$ cat config.mk
export PLATFORM = ihp-sg13g2
export DESIGN_NAME = rr_mux_select_arbiter
export DESIGN_NICKNAME = d
export VERILOG_FILES = /design/src/rtl/rr_mux_select_arbiter_pkg.sv /design/src/rtl/rr_mux_select_arbiter_grant_rotator.sv /design/src/rtl/rr_mux_select_arbiter.sv
export SDC_FILE = /design/constraint.sdc
export NUM_CORES = 1
export LEC_CHECK = 0
export ABC_AREA = 1
export BUFFER_PORTS_ARGS = -buffer_cell sg13g2_buf_4
export CORE_ASPECT_RATIO = 1.25
export CORE_MARGIN = 35
export CORE_UTILIZATION = 48
export DETAILED_ROUTE_END_ITERATION = 6
export PLACE_DENSITY = 0.86
export SLEW_MARGIN = 20
export SYNTH_ARGS = -nofsm -noshare
export SYNTH_HDL_FRONTEND = slang
export SYNTH_SLANG_ARGS = --single-unit
$ cat constraint.sdc
create_clock -name clk -period 2 [get_ports clk]
set_input_delay 0.2 -clock clk [delete_from_list [all_inputs] [get_ports clk]]
set_output_delay 0.2 -clock clk [all_outputs]
set_load 0.02 [all_outputs]
$ cat src/rtl/rr_mux_select_arbiter_pkg.sv
// rr_mux_select_arbiter_pkg
//   Shared constants and types for the round-robin mux-select arbiter:
//   channel count, select width, output-stage state encoding and the
//   default data / counter widths used by the top level.
package rr_mux_select_arbiter_pkg;

  localparam int NUM_CH          = 4;
  localparam int SEL_W           = 2;
  localparam int DEF_DATA_WIDTH  = 32;
  localparam int DEF_COUNT_WIDTH = 16;

  // Output stage occupancy; FULL means out_data holds an undelivered word.
  typedef enum logic [0:0] {
    ST_EMPTY = 1'b0,
    ST_FULL  = 1'b1
  } out_state_e;

endpackage

$ cat src/rtl/rr_mux_select_arbiter_grant_rotator.sv
// rr_grant_rotator
//   Combinational round-robin search. Scans in_valid starting at ptr and
//   wrapping 3->0; the first requesting channel found is the grant.
//   Ports:
//     in_valid     [3:0] per-channel requests
//     ptr          [1:0] highest-priority channel this cycle
//     grant_exists       at least one channel is requesting
//     g            [1:0] granted channel (equals ptr when nothing requests)
module rr_grant_rotator
  import rr_mux_select_arbiter_pkg::*;
(
  input  logic [NUM_CH-1:0] in_valid,
  input  logic [SEL_W-1:0]  ptr,
  output logic              grant_exists,
  output logic [SEL_W-1:0]  g
);

  logic [SEL_W-1:0] idx_s;

  // Walk offsets from farthest to nearest so the nearest requester wins.
  always_comb begin
    grant_exists = 1'b0;
    g            = ptr;
    idx_s        = ptr;
    for (int k = NUM_CH - 1; k >= 0; k--) begin
      idx_s = ptr + SEL_W'(k);  // 2-bit add wraps naturally mod 4
      if (in_valid[idx_s]) begin
        grant_exists = 1'b1;
        g            = idx_s;
      end else begin
        grant_exists = grant_exists;
        g            = g;
      end
    end
  end

endmodule

$ cat src/rtl/rr_mux_select_arbiter.sv
// rr_mux_select_arbiter
//   Round-robin arbiter in front of a 32-bit 4:1 mux. Drives the mux
//   select, accepts one channel per cycle and registers the chosen word in
//   a single-entry valid/ready output stage (1-cycle latency, full rate).
//   Ports:
//     clk, rst          clock, asynchronous active-high reset
//     in_valid/in_ready per-channel request / accept (one-hot accept)
//     in_data0..3       channel data words
//     sel               mux select (current grant, else last transferred)
//     out_valid/out_ready/out_data/out_chan  registered output stage
//     grant_count       saturating per-channel transfer counters, only
//                       when RR_ARB_STATS_EN is defined
module rr_mux_select_arbiter
  import rr_mux_select_arbiter_pkg::*;
#(
  parameter int DATA_WIDTH  = DEF_DATA_WIDTH,
  parameter int COUNT_WIDTH = DEF_COUNT_WIDTH
) (
  input  logic                        clk,
  input  logic                        rst,
  input  logic [NUM_CH-1:0]           in_valid,
  input  logic [DATA_WIDTH-1:0]       in_data0,
  input  logic [DATA_WIDTH-1:0]       in_data1,
  input  logic [DATA_WIDTH-1:0]       in_data2,
  input  logic [DATA_WIDTH-1:0]       in_data3,
  output logic [NUM_CH-1:0]           in_ready,
  output logic [SEL_W-1:0]            sel,
  output logic                        out_valid,
  output logic [DATA_WIDTH-1:0]       out_data,
  output logic [SEL_W-1:0]            out_chan,
`ifdef RR_ARB_STATS_EN
  output logic [NUM_CH*COUNT_WIDTH-1:0] grant_count,
`endif
  input  logic                        out_ready
);

  out_state_e            state_q, state_d;
  logic [SEL_W-1:0]      ptr_q, ptr_d;
  logic [SEL_W-1:0]      last_sel_q, last_sel_d;
  logic [SEL_W-1:0]      out_chan_q, out_chan_d;
  logic [DATA_WIDTH-1:0] out_data_q, out_data_d;

  logic                  grant_exists_s;
  logic [SEL_W-1:0]      g_s;
  logic                  accept_en_s;
  logic                  xfer_s;
  logic [NUM_CH-1:0]     in_ready_s;
  logic [DATA_WIDTH-1:0] mux_data_s;

  rr_grant_rotator u_rot (
    .in_valid     (in_valid),
    .ptr          (ptr_q),
    .grant_exists (grant_exists_s),
    .g            (g_s)
  );

  assign out_valid   = (state_q == ST_FULL);
  assign out_data    = out_data_q;
  assign out_chan    = out_chan_q;
  assign accept_en_s = !out_valid || out_ready;
  assign in_ready    = in_ready_s;
  assign xfer_s      = |(in_valid & in_ready_s);

  // One-hot accept for the granted channel; forced low while in reset.
  always_comb begin
    in_ready_s = {NUM_CH{1'b0}};
    if (!rst && accept_en_s && grant_exists_s) begin
      in_ready_s[g_s] = 1'b1;
    end else begin
      in_ready_s = {NUM_CH{1'b0}};
    end
  end

  // Mux select: live grant, otherwise hold the last transferred channel.
  always_comb begin
    if (rst) begin
      sel = {SEL_W{1'b0}};
    end else if (grant_exists_s) begin
      sel = g_s;
    end else begin
      sel = last_sel_q;
    end
  end

  // The 4:1 data mux feeding the output register.
  always_comb begin
    mux_data_s = in_data0;
    case (g_s)
      2'd0:    mux_data_s = in_data0;
      2'd1:    mux_data_s = in_data1;
      2'd2:    mux_data_s = in_data2;
      2'd3:    mux_data_s = in_data3;
      default: mux_data_s = in_data0;
    endcase
  end

  // Output stage next state: load on transfer (even while draining), else drain.
  always_comb begin
    state_d    = state_q;
    ptr_d      = ptr_q;
    last_sel_d = last_sel_q;
    out_chan_d = out_chan_q;
    out_data_d = out_data_q;
    if (xfer_s) begin
      state_d    = ST_FULL;
      ptr_d      = g_s + 2'd1;
      last_sel_d = g_s;
      out_chan_d = g_s;
      out_data_d = mux_data_s;
    end else if (out_valid && out_ready) begin
      state_d = ST_EMPTY;
    end else begin
      state_d = state_q;
    end
  end

  // Arbiter pointer and output register.
  always_ff @(posedge clk or posedge rst) begin
    if (rst) begin
      state_q    <= ST_EMPTY;
      ptr_q      <= {SEL_W{1'b0}};
      last_sel_q <= {SEL_W{1'b0}};
      out_chan_q <= {SEL_W{1'b0}};
      out_data_q <= {DATA_WIDTH{1'b0}};
    end else begin
      state_q    <= state_d;
      ptr_q      <= ptr_d;
      last_sel_q <= last_sel_d;
      out_chan_q <= out_chan_d;
      out_data_q <= out_data_d;
    end
  end

`ifdef RR_ARB_STATS_EN
  localparam logic [COUNT_WIDTH-1:0] CNT_MAX = {COUNT_WIDTH{1'b1}};

  logic [NUM_CH-1:0][COUNT_WIDTH-1:0] cnt_q, cnt_d;

  function automatic logic [COUNT_WIDTH-1:0] sat_inc(input logic [COUNT_WIDTH-1:0] v);
    if (v == CNT_MAX) begin
      return v;
    end else begin
      return v + COUNT_WIDTH'(1);
    end
  endfunction

  // Count transfers per channel, sticking at all-ones.
  always_comb begin
    cnt_d = cnt_q;
    if (xfer_s) begin
      cnt_d[g_s] = sat_inc(cnt_q[g_s]);
    end else begin
      cnt_d = cnt_q;
    end
  end

  // Grant counter storage.
  always_ff @(posedge clk or posedge rst) begin
    if (rst) begin
      cnt_q <= '0;
    end else begin
      cnt_q <= cnt_d;
    end
  end

  for (genvar i = 0; i < NUM_CH; i++) begin : g_cnt_out
    assign grant_count[i*COUNT_WIDTH +: COUNT_WIDTH] = cnt_q[i];
  end
`endif

endmodule

==> flow_metrics.env, run 1 <==
export IMPL_antenna_found_initial=0
export IMPL_antenna_diode_count=0
export IMPL_yosysMostFrequentCell="nand3_1"
export IMPL_cts_sinks=37
export IMPL_crit_path_end_kind="primary output"
export IMPL_status="completed"
export IMPL_num_tap_cells=0
export IMPL_syn_area_per_cell_sq_um=13.2
export IMPL_yosysSeqAreaShare_pct=35.0
export IMPL_synth_top_area_share_pct=35.0
export IMPL_num_rows=29
export IMPL_drc=0
export IMPL_cpMaxStageDelayCell="dfrbpq_2"
export IMPL_wl_microns=19600
export IMPL_synth_warnings=1
export IMPL_critPathTopFamily="buffers and inverters"
export IMPL_fin_cells=605
export IMPL_start_util_pct=51.0
export IMPL_nNetsFinal=739
export IMPL_core_area_sq_um=10200
export IMPL_synth_nets=527
export IMPL_syn_area_sq_um=5180
export IMPL_cp_cell_sequence="buf_2 > xnor2_1 > nand2_1 > a21o_1 > a21oi_2 > inv_4 > buf_1 > nor3_1 > buf_4"
export IMPL_vias_per_cell=5.73
export IMPL_yosys_top_cells_count="99 x nand3_1, 64 x nor2b_1, 47 x nand2_1"
export IMPL_multiInputGateArea_sq_um=2850
export IMPL_layout_drive_gt1_share_pct=35.0
export IMPL_drv_fanout=0
export IMPL_ys_types=26
export IMPL_hold_viol=0
export IMPL_grt_max_degree=9
export IMPL_die_h_microns=186
export IMPL_synth_simple_area_share_pct=46.2
export IMPL_synth_seq_cells=37
export IMPL_root_buffer="buf_4"
export IMPL_max_clock_freq_mhz=534
export IMPL_synth_compound_area_share_pct=8.34
export IMPL_synth_top_cell_by_area="dfrbpq_1"
export IMPL_yosys_top_cells_area="dfrbpq_1 35%, nand3_1 17%, nor2b_1 11%"
export IMPL_crit_type="flop to primary output"
export IMPL_max_stage_delay_ns=0.24
export IMPL_synthFlopType="dfrbpq_1"
export IMPL_h_tree_depth=3
export IMPL_fillCellCount=474
export IMPL_crit_required_ns=1.80
export IMPL_cts_tree="built"
export IMPL_postCtsHoldBufs=0
export IMPL_period_minus_slack_ns=1.87
export IMPL_place_hpwl_microns=17200
export IMPL_synth_cells=392
export IMPL_seq_area_sq_um=1810
export IMPL_grt_pass1_vias=3456
export IMPL_slew_headroom_pct=90.7
export IMPL_dp_cells=590
export IMPL_port_buffers=175
export IMPL_arrival_ns=1.67
export IMPL_num_io_pins=176
export IMPL_finClkSkew_ns=0.00268
export IMPL_synthMuxAreaShare_pct=0
export IMPL_setup_tns_ns=0
export IMPL_drv_slew=0
export IMPL_dieArea_sq_um=30300
export IMPL_vias=3464
export IMPL_cts_path_max_buffers=2
export IMPL_grt_overflow=0
export IMPL_first_iter_violations=122
export IMPL_synth_xor_area_share_pct=0.561
export IMPL_crit_buf_inv=4
export IMPL_grt_pass1_wl_microns=27500
export IMPL_post_route_util_pct=77.1
export IMPL_clk_pin_slew_ns=0.04
export IMPL_hold_class="primary input to flop"
export IMPL_critPathMaxFanout=8
export IMPL_wire_per_inst_microns=32.3
export IMPL_ant_nets=0
export IMPL_synth_comb_area_leader="simple AND/OR/NAND/NOR gates"
export IMPL_rsz0062_at_grt="no"
export IMPL_insertion_delay_ns=0.23
export IMPL_setup_worst_path_start_class="flop"
export IMPL_die_width_microns=163
export IMPL_fin_crit_sh_pct=93.6
export IMPL_tightestPinTransition_ns=0.233
export IMPL_cts_buffers=9
export IMPL_grtUsageTotal_pct=8.53
export IMPL_firstDrtPassIters=4
export IMPL_maxCapViolCount=0
export IMPL_gp_congestion=0.625
export IMPL_setup_viol=0
export IMPL_syn2layout_area_growth_pct=51.1
-- cell type report --
type / count / share of cell area [%]
multi-input cells: 319 / 36.4
inverters: 7 / 0.742
flip-flops and latches: 37 / 23.2
clock buffers: 9 / 1.67
repair buffers: 230 / 37.7
clock inverters: 3 / 0.209
-- placed cells by master (no fill, tap or decap), types with 2 or more instances in the layout --
cell,synthesis,routed
buf_1,5,47
nor3_1,4,4
inv_1,4,7
nor2b_1,64,64
a21oi_2,2,2
nor2_2,7,7
buf_4,5,184
nor2_1,9,9
o21ai_1,5,5
nand2b_1,33,33
buf_2,7,8
a21oi_1,38,38
nand2_2,5,5
nand3_1,99,99
dfrbpq_1,37,36
nand2_1,47,47
-- tightest hold or removal path, delay by kind of cell --
kind / cells / cell delay (ns)
buffers and inverters: 1 / 0.06
AND/OR/NAND/NOR: 2 / 0.13
-- routing by layer --
layer   wire length [microns]  vias to the layer above  track usage, %
Metal3                   8720                       97            13.1
Metal4                    665                        6           0.341
Metal5                     27                        -               0
Metal1                      -                     1763               -
Metal2                  10200                     1598            21.6
-- final timing paths --
path,from,end,slack (ns),cells past startpoint
setup / recovery,ptr_q[0],in_ready[3],0.13,9
hold / removal,out_ready,out_valid,0.20,3
setup reg to reg,ptr_q[0],out_data[11],0.18,15
hold reg to reg,out_chan[1],out_chan[1],0.32,2
max in group asynchronous,rst,out_data[13],0.98,5
min in group asynchronous,rst,out_data[20],0.46,3
-- what timing repair did --
action,in CTS,in global routing
setup endpoints to repair,2,2
resized for setup,2,2
setup buffers,0,3
-- logic make-up after synthesis --
kind of cell,Yosys count
simple gates,271
compound gates,46
flops,37
buf+inv,36
xor+xnor,2
-- metrics by stage --
step | setup WS (ns) | hold slack, ns | cell area [sq um]
2_1_floorplan | 0.346 | 0.337 | 5180
3_3_place_gp | 0.247 | 0.296 | 7650
3_5_place_dp | 0.160 | 0.308 | 7650
4_1_cts | 0.0404 | 0.192 | 7800
5_1_grt | 0.00348 | 0.187 | 7830
6_report | 0.128 | 0.197 | 7830
-- state kept, by name, indices dropped and copies added, names as in the netlist --
register	flops
out_chan	2
out_valid	1
out_data	32
ptr_q	2
Power of run 1 is left out: the tool's default activity adds up to more than one toggle a clock period on the data nets, which glitch-free logic cannot reach.
==> run 2, diff against run 1 <==
Settings changed: CTS_BUF_LIST from default to sg13g2_buf_4, RECOVER_POWER from default to 100.
==> flow_metrics.env, run 2 (synthesized netlist as in run 1, its figures left out) <==
export IMPL_cts_buffers=9
export IMPL_reg2reg_from="ptr_q[0]"
export IMPL_setup_viol=0
export IMPL_pre_cts_ws_ns=0.160
export IMPL_cts_sinks=37
export IMPL_h_tree_depth=3
export IMPL_clk_pin_slew_ns=0.04
export IMPL_grt_max_degree=9
export IMPL_final_cell_mix="145 x buf_4, 99 x nand3_1, 85 x buf_1"
export IMPL_core_area_sq_um=10200
export IMPL_final_cell_area_sq_um=7540
export IMPL_layout_drive_gt1_share_pct=28.3
export IMPL_max_clock_freq_mhz=536
export IMPL_num_rows=29
export IMPL_wire_per_inst_microns=32.4
export IMPL_maxCapViolCount=0
export IMPL_num_tap_cells=0
export IMPL_vias_per_cell=5.75
export IMPL_firstDrtPassIters=5
export IMPL_arrival_ns=1.67
export IMPL_drc=0
export IMPL_worstReg2RegEnd="out_data[11]"
export IMPL_hold_ws_ns=0.199
export IMPL_crit_type="flop to primary output"
export IMPL_syn2layout_area_growth_pct=45.7
export IMPL_grt_pass1_vias=3456
export IMPL_grtUsageTotal_pct=8.53
export IMPL_port_buffers=175
export IMPL_finClkSkew_ns=0.00288
export IMPL_die_width_microns=163
export IMPL_worst_slack_ns=0.133
export IMPL_critPathMaxFanout=8
export IMPL_grt_pass1_wl_microns=27500
export IMPL_die_h_microns=186
export IMPL_slew_headroom_pct=90.2
export IMPL_cts_path_max_buffers=2
export IMPL_drv_slew=0
export IMPL_cts_tree="built"
export IMPL_status="completed"
export IMPL_setup_tns_ns=0
export IMPL_fin_crit_sh_pct=93.4
export IMPL_vias=3479
export IMPL_hold_class="primary input to flop"
export IMPL_insertion_delay_ns=0.22
export IMPL_min_from="out_ready"
export IMPL_dieArea_sq_um=30300
export IMPL_num_io_pins=176
export IMPL_hold_viol=0
export IMPL_whs_path_depth=3
export IMPL_crit_path_end_kind="primary output"
export IMPL_rsz0062_at_grt="no"
export IMPL_placed_cell_area_sq_um=7650
export IMPL_crit_required_ns=1.80
export IMPL_hold_end="out_valid"
export IMPL_place_hpwl_microns=17200
export IMPL_ant_nets=0
export IMPL_setup_worst_path_start_class="flop"
export IMPL_root_buffer="buf_4"
export IMPL_tightestPinTransition_ns=0.246
export IMPL_start_util_pct=51.0
export IMPL_gp_congestion=0.625
export IMPL_first_iter_violations=145
export IMPL_period_minus_slack_ns=1.87
export IMPL_grt_overflow=0
export IMPL_antenna_found_initial=0
export IMPL_nNetsFinal=739
export IMPL_wl_microns=19600
export IMPL_fillCellCount=506
export IMPL_r2r_setup_slack_ns=0.19
export IMPL_drv_fanout=0
export IMPL_final_common_cell="buf_4"
export IMPL_antenna_diode_count=0
export IMPL_r2r_cells=15
export IMPL_largest_register_ff_count=32
[run 2: changes by cell type in the layout (fill, tap and decap cells not counted)]
cell | previous run | this run
buf_4 | 184 | 145
buf_1 | 47 | 85
nor2_1 | 9 | 11
nor2_2 | 7 | 5
dlygate4sd2_1 | 0 | 1
[run 2: routing by layer]
| layer | track usage (%) | wire length (microns) | vias to the layer above |
|---|---|---|---|
| Metal1 | - | - | 1761 |
| Metal2 | 21.6 | 10200 | 1618 |
| Metal3 | 13.1 | 8670 | 96 |
| Metal4 | 0.341 | 705 | 4 |
| Metal5 | 0 | 7 | - |
[run 2: worst max path at each step]
stage | start | endpoint | slack, ns | cells after the start
2_1_floorplan | rst | ptr_q[1] | 0.35 | 6
3_3_place_gp | ptr_q[0] | out_data[25] | 0.25 | 11
3_5_place_dp | ptr_q[0] | out_data[25] | 0.16 | 13
4_1_cts | ptr_q[0] | in_ready[2] | 0.04 | 13
5_1_grt | ptr_q[0] | in_ready[2] | 0.003 | 14
6_report | ptr_q[0] | in_ready[3] | 0.13 | 9
[run 2: final cells by class]
class                   count  area [sq um]  share of cell area, %
flip-flops and latches     37          1810                   24.1
clock inverters             3          16.3                  0.217
clock buffers               9           131                   1.73
inverters                   7          58.1                  0.770
repair buffers            230          2680                   35.5
multi-input cells         319          2840                   37.7
[run 2: critical path, cell delays in order, from the launching register on]
cell,delay [ns]
dfrbpq_2,0.24
buf_2,0.13
xnor2_1,0.14
nand2_1,0.10
a21o_1,0.13
a21oi_2,0.18
inv_4,0.07
buf_1,0.15
nor3_1,0.15
buf_4,0.14
[run 2: per-stage QoR]
step / util (%) / std cells
5_1_grt: 74.3 / 605
4_1_cts: 76.8 / 602
6_report: 74.3 / 605
2_1_floorplan: - / 392
3_5_place_dp: 75.3 / 590
3_3_place_gp: 75.3 / 590
[run 2: what timing repair did]
action / in CTS / in global routing
resized for setup: 2 / 2
pin swaps: 0 / 0
hold buffers: 0 / 0
endpoints found under the setup margin: 2 / 2
setup buffers: 0 / 3
gates cloned: 0 / 0
hold endpoints to repair: 0 / 0
Power of run 2 is left out for the same reason.
==> run 3, diff against run 2 <==
==> constraint.sdc (replaced) <==
create_clock -name clk -period 2 [get_ports clk]
set_input_delay 0.5 -clock clk [delete_from_list [all_inputs] [get_ports clk]]
set_output_delay 0.5 -clock clk [all_outputs]
set_load 0.02 [all_outputs]
==> flow_metrics.env, run 3 (synthesized netlist as in run 1, its figures left out) <==
export IMPL_first_iter_violations=263
export IMPL_fin_crit_sh_pct=102
export IMPL_cpMaxStageDelayCell="nand2_1"
export IMPL_dp_cells=594
export IMPL_wl_microns=20300
export IMPL_layout_drive_gt1_share_pct=30.3
export IMPL_nNetsFinal=755
export IMPL_dieArea_sq_um=30300
export IMPL_ant_nets=0
export IMPL_num_io_pins=176
export IMPL_largest_register_ff_count=32
export IMPL_grt_pass1_vias=3520
export IMPL_slew_headroom_pct=89.7
export IMPL_arrival_ns=1.54
export IMPL_maxCapViolCount=0
export IMPL_max_stage_delay_ns=0.10
export IMPL_grtUsageTotal_pct=8.74
export IMPL_gp_congestion=0.617
export IMPL_place_hpwl_microns=17700
export IMPL_wl_metal2_microns=10600
export IMPL_setup_worst_path_start_class="primary input"
export IMPL_port_buffers=175
export IMPL_crit_path_end_kind="primary output"
export IMPL_post_route_util_pct=76.7
export IMPL_grt_overflow=0
export IMPL_violations="setup timing"
export IMPL_crit_buf_inv=3
export IMPL_hold_viol=0
export IMPL_cts_path_max_buffers=2
export IMPL_finClkSkew_ns=0.00499
export IMPL_multiInputGateArea_sq_um=2900
export IMPL_wire_per_inst_microns=32.8
export IMPL_vias_per_cell=5.79
export IMPL_crit_required_ns=1.50
export IMPL_die_h_microns=186
export IMPL_period_minus_slack_ns=2.04
export IMPL_vias=3596
export IMPL_hold_class="flop to flop"
export IMPL_status="complete, but fails checks"
export IMPL_cp_cell_sequence="buf_4 > nand2_1 > nand2_1 > nand2_1 > nand2_1 > nand2_1 > nand2_2 > nand2_2 > nand2_2 > nand2_2 > nor2_2 > inv_2 > nor2_2 > buf_8"
export IMPL_rsz0062_at_grt="yes"
export IMPL_drv_fanout=0
export IMPL_h_tree_depth=3
export IMPL_worst_slack_ns=-0.0381
export IMPL_wl_metal3_microns=8480
export IMPL_final_cell_mix="148 x buf_4, 99 x nand3_1, 96 x buf_1"
export IMPL_firstDrtPassIters=5
export IMPL_postCtsHoldBufs=0
export IMPL_setup_viol=3
export IMPL_root_buffer="buf_4"
export IMPL_setup_tns_ns=-0.0456
export IMPL_clk_pin_slew_ns=0.04
export IMPL_crit_type="primary input to primary output"
export IMPL_drc=0
export IMPL_core_area_sq_um=10200
export IMPL_wl_metal4_microns=1210
export IMPL_cts_sinks=37
export IMPL_fillCellCount=479
export IMPL_grt_max_degree=9
export IMPL_num_rows=29
export IMPL_syn2layout_area_growth_pct=50.4
export IMPL_start_util_pct=51.0
export IMPL_grt_pass1_wl_microns=28000
export IMPL_seq_area_sq_um=1810
export IMPL_final_common_cell="buf_4"
export IMPL_cpMostUsedCell="nand2_1"
export IMPL_cts_tree="built"
export IMPL_critPathTopFamily="simple AND/OR/NAND/NOR gates"
export IMPL_antenna_found_initial=0
export IMPL_antenna_diode_count=0
export IMPL_tightestPinTransition_ns=0.258
export IMPL_critPathMaxFanout=3
export IMPL_hold_ws_ns=0.306
export IMPL_num_tap_cells=0
export IMPL_insertion_delay_ns=0.23
export IMPL_cts_buffers=9
export IMPL_fin_cells=621
export IMPL_drv_slew=0
export IMPL_die_width_microns=163
export IMPL_max_clock_freq_mhz=491
run 3: what timing repair did:
item                                   in CTS  in global routing
setup buffers                               2                 13
gates resized for setup                     1                 14
pin swaps                                   0                  9
endpoints found under the hold margin       0                  0
setup endpoints to repair                   5                 10
run 3: final timing paths:
kind                        startpoint           end  slack [ns]  cells past startpoint
hold / removal             out_chan[1]   out_chan[1]        0.31                      2
min in group asynchronous          rst     out_valid        0.76                      2
hold reg to reg            out_chan[1]   out_chan[1]        0.31                      2
setup / recovery           in_valid[2]   in_ready[2]       -0.04                     14
setup reg to reg              ptr_q[0]  out_data[28]        0.09                     13
max in group asynchronous          rst  out_data[16]        0.53                      5
run 3: area by class of cell:
class / instances / area share (%)
Inverter: 7 / 0.746
Clock buffer: 9 / 1.68
Timing Repair Buffer: 246 / 36.8
Sequential cell: 37 / 23.3
Clock inverter: 3 / 0.210
Multi-Input combinational cell: 319 / 37.3
run 3: worst reg2reg max path, delay by kind of cell, from the launching register on:
kind / cells / stage delay [ns]
AOI/OAI and AO/OA: 2 / 0.24
xor gates and xnor gates: 1 / 0.19
buffers and inverters: 5 / 0.68
DFF: 1 / 0.27
and+or+nand+nor: 5 / 0.41
run 3: layer usage:
| layer | vias to the layer above | share of wire [%] | GRT usage, % |
|---|---|---|---|
| Metal3 | 187 | 42 | 13.1 |
| Metal1 | 1800 | - | - |
| Metal2 | 1605 | 52 | 22.8 |
| Metal4 | 4 | 6.0 | 0.148 |
| Metal5 | - | 0.088 | 0 |
run 3: metrics by stage:
stage	worst slack (ns)	area (sq um)
detailed placement	-0.0387	7710
CTS	0.0172	7880
floorplan	0.0452	5180
global route	-0.126	7790
global placement	0.0136	7710
finish	-0.0381	7790
Power of run 3 is left out for the same reason.
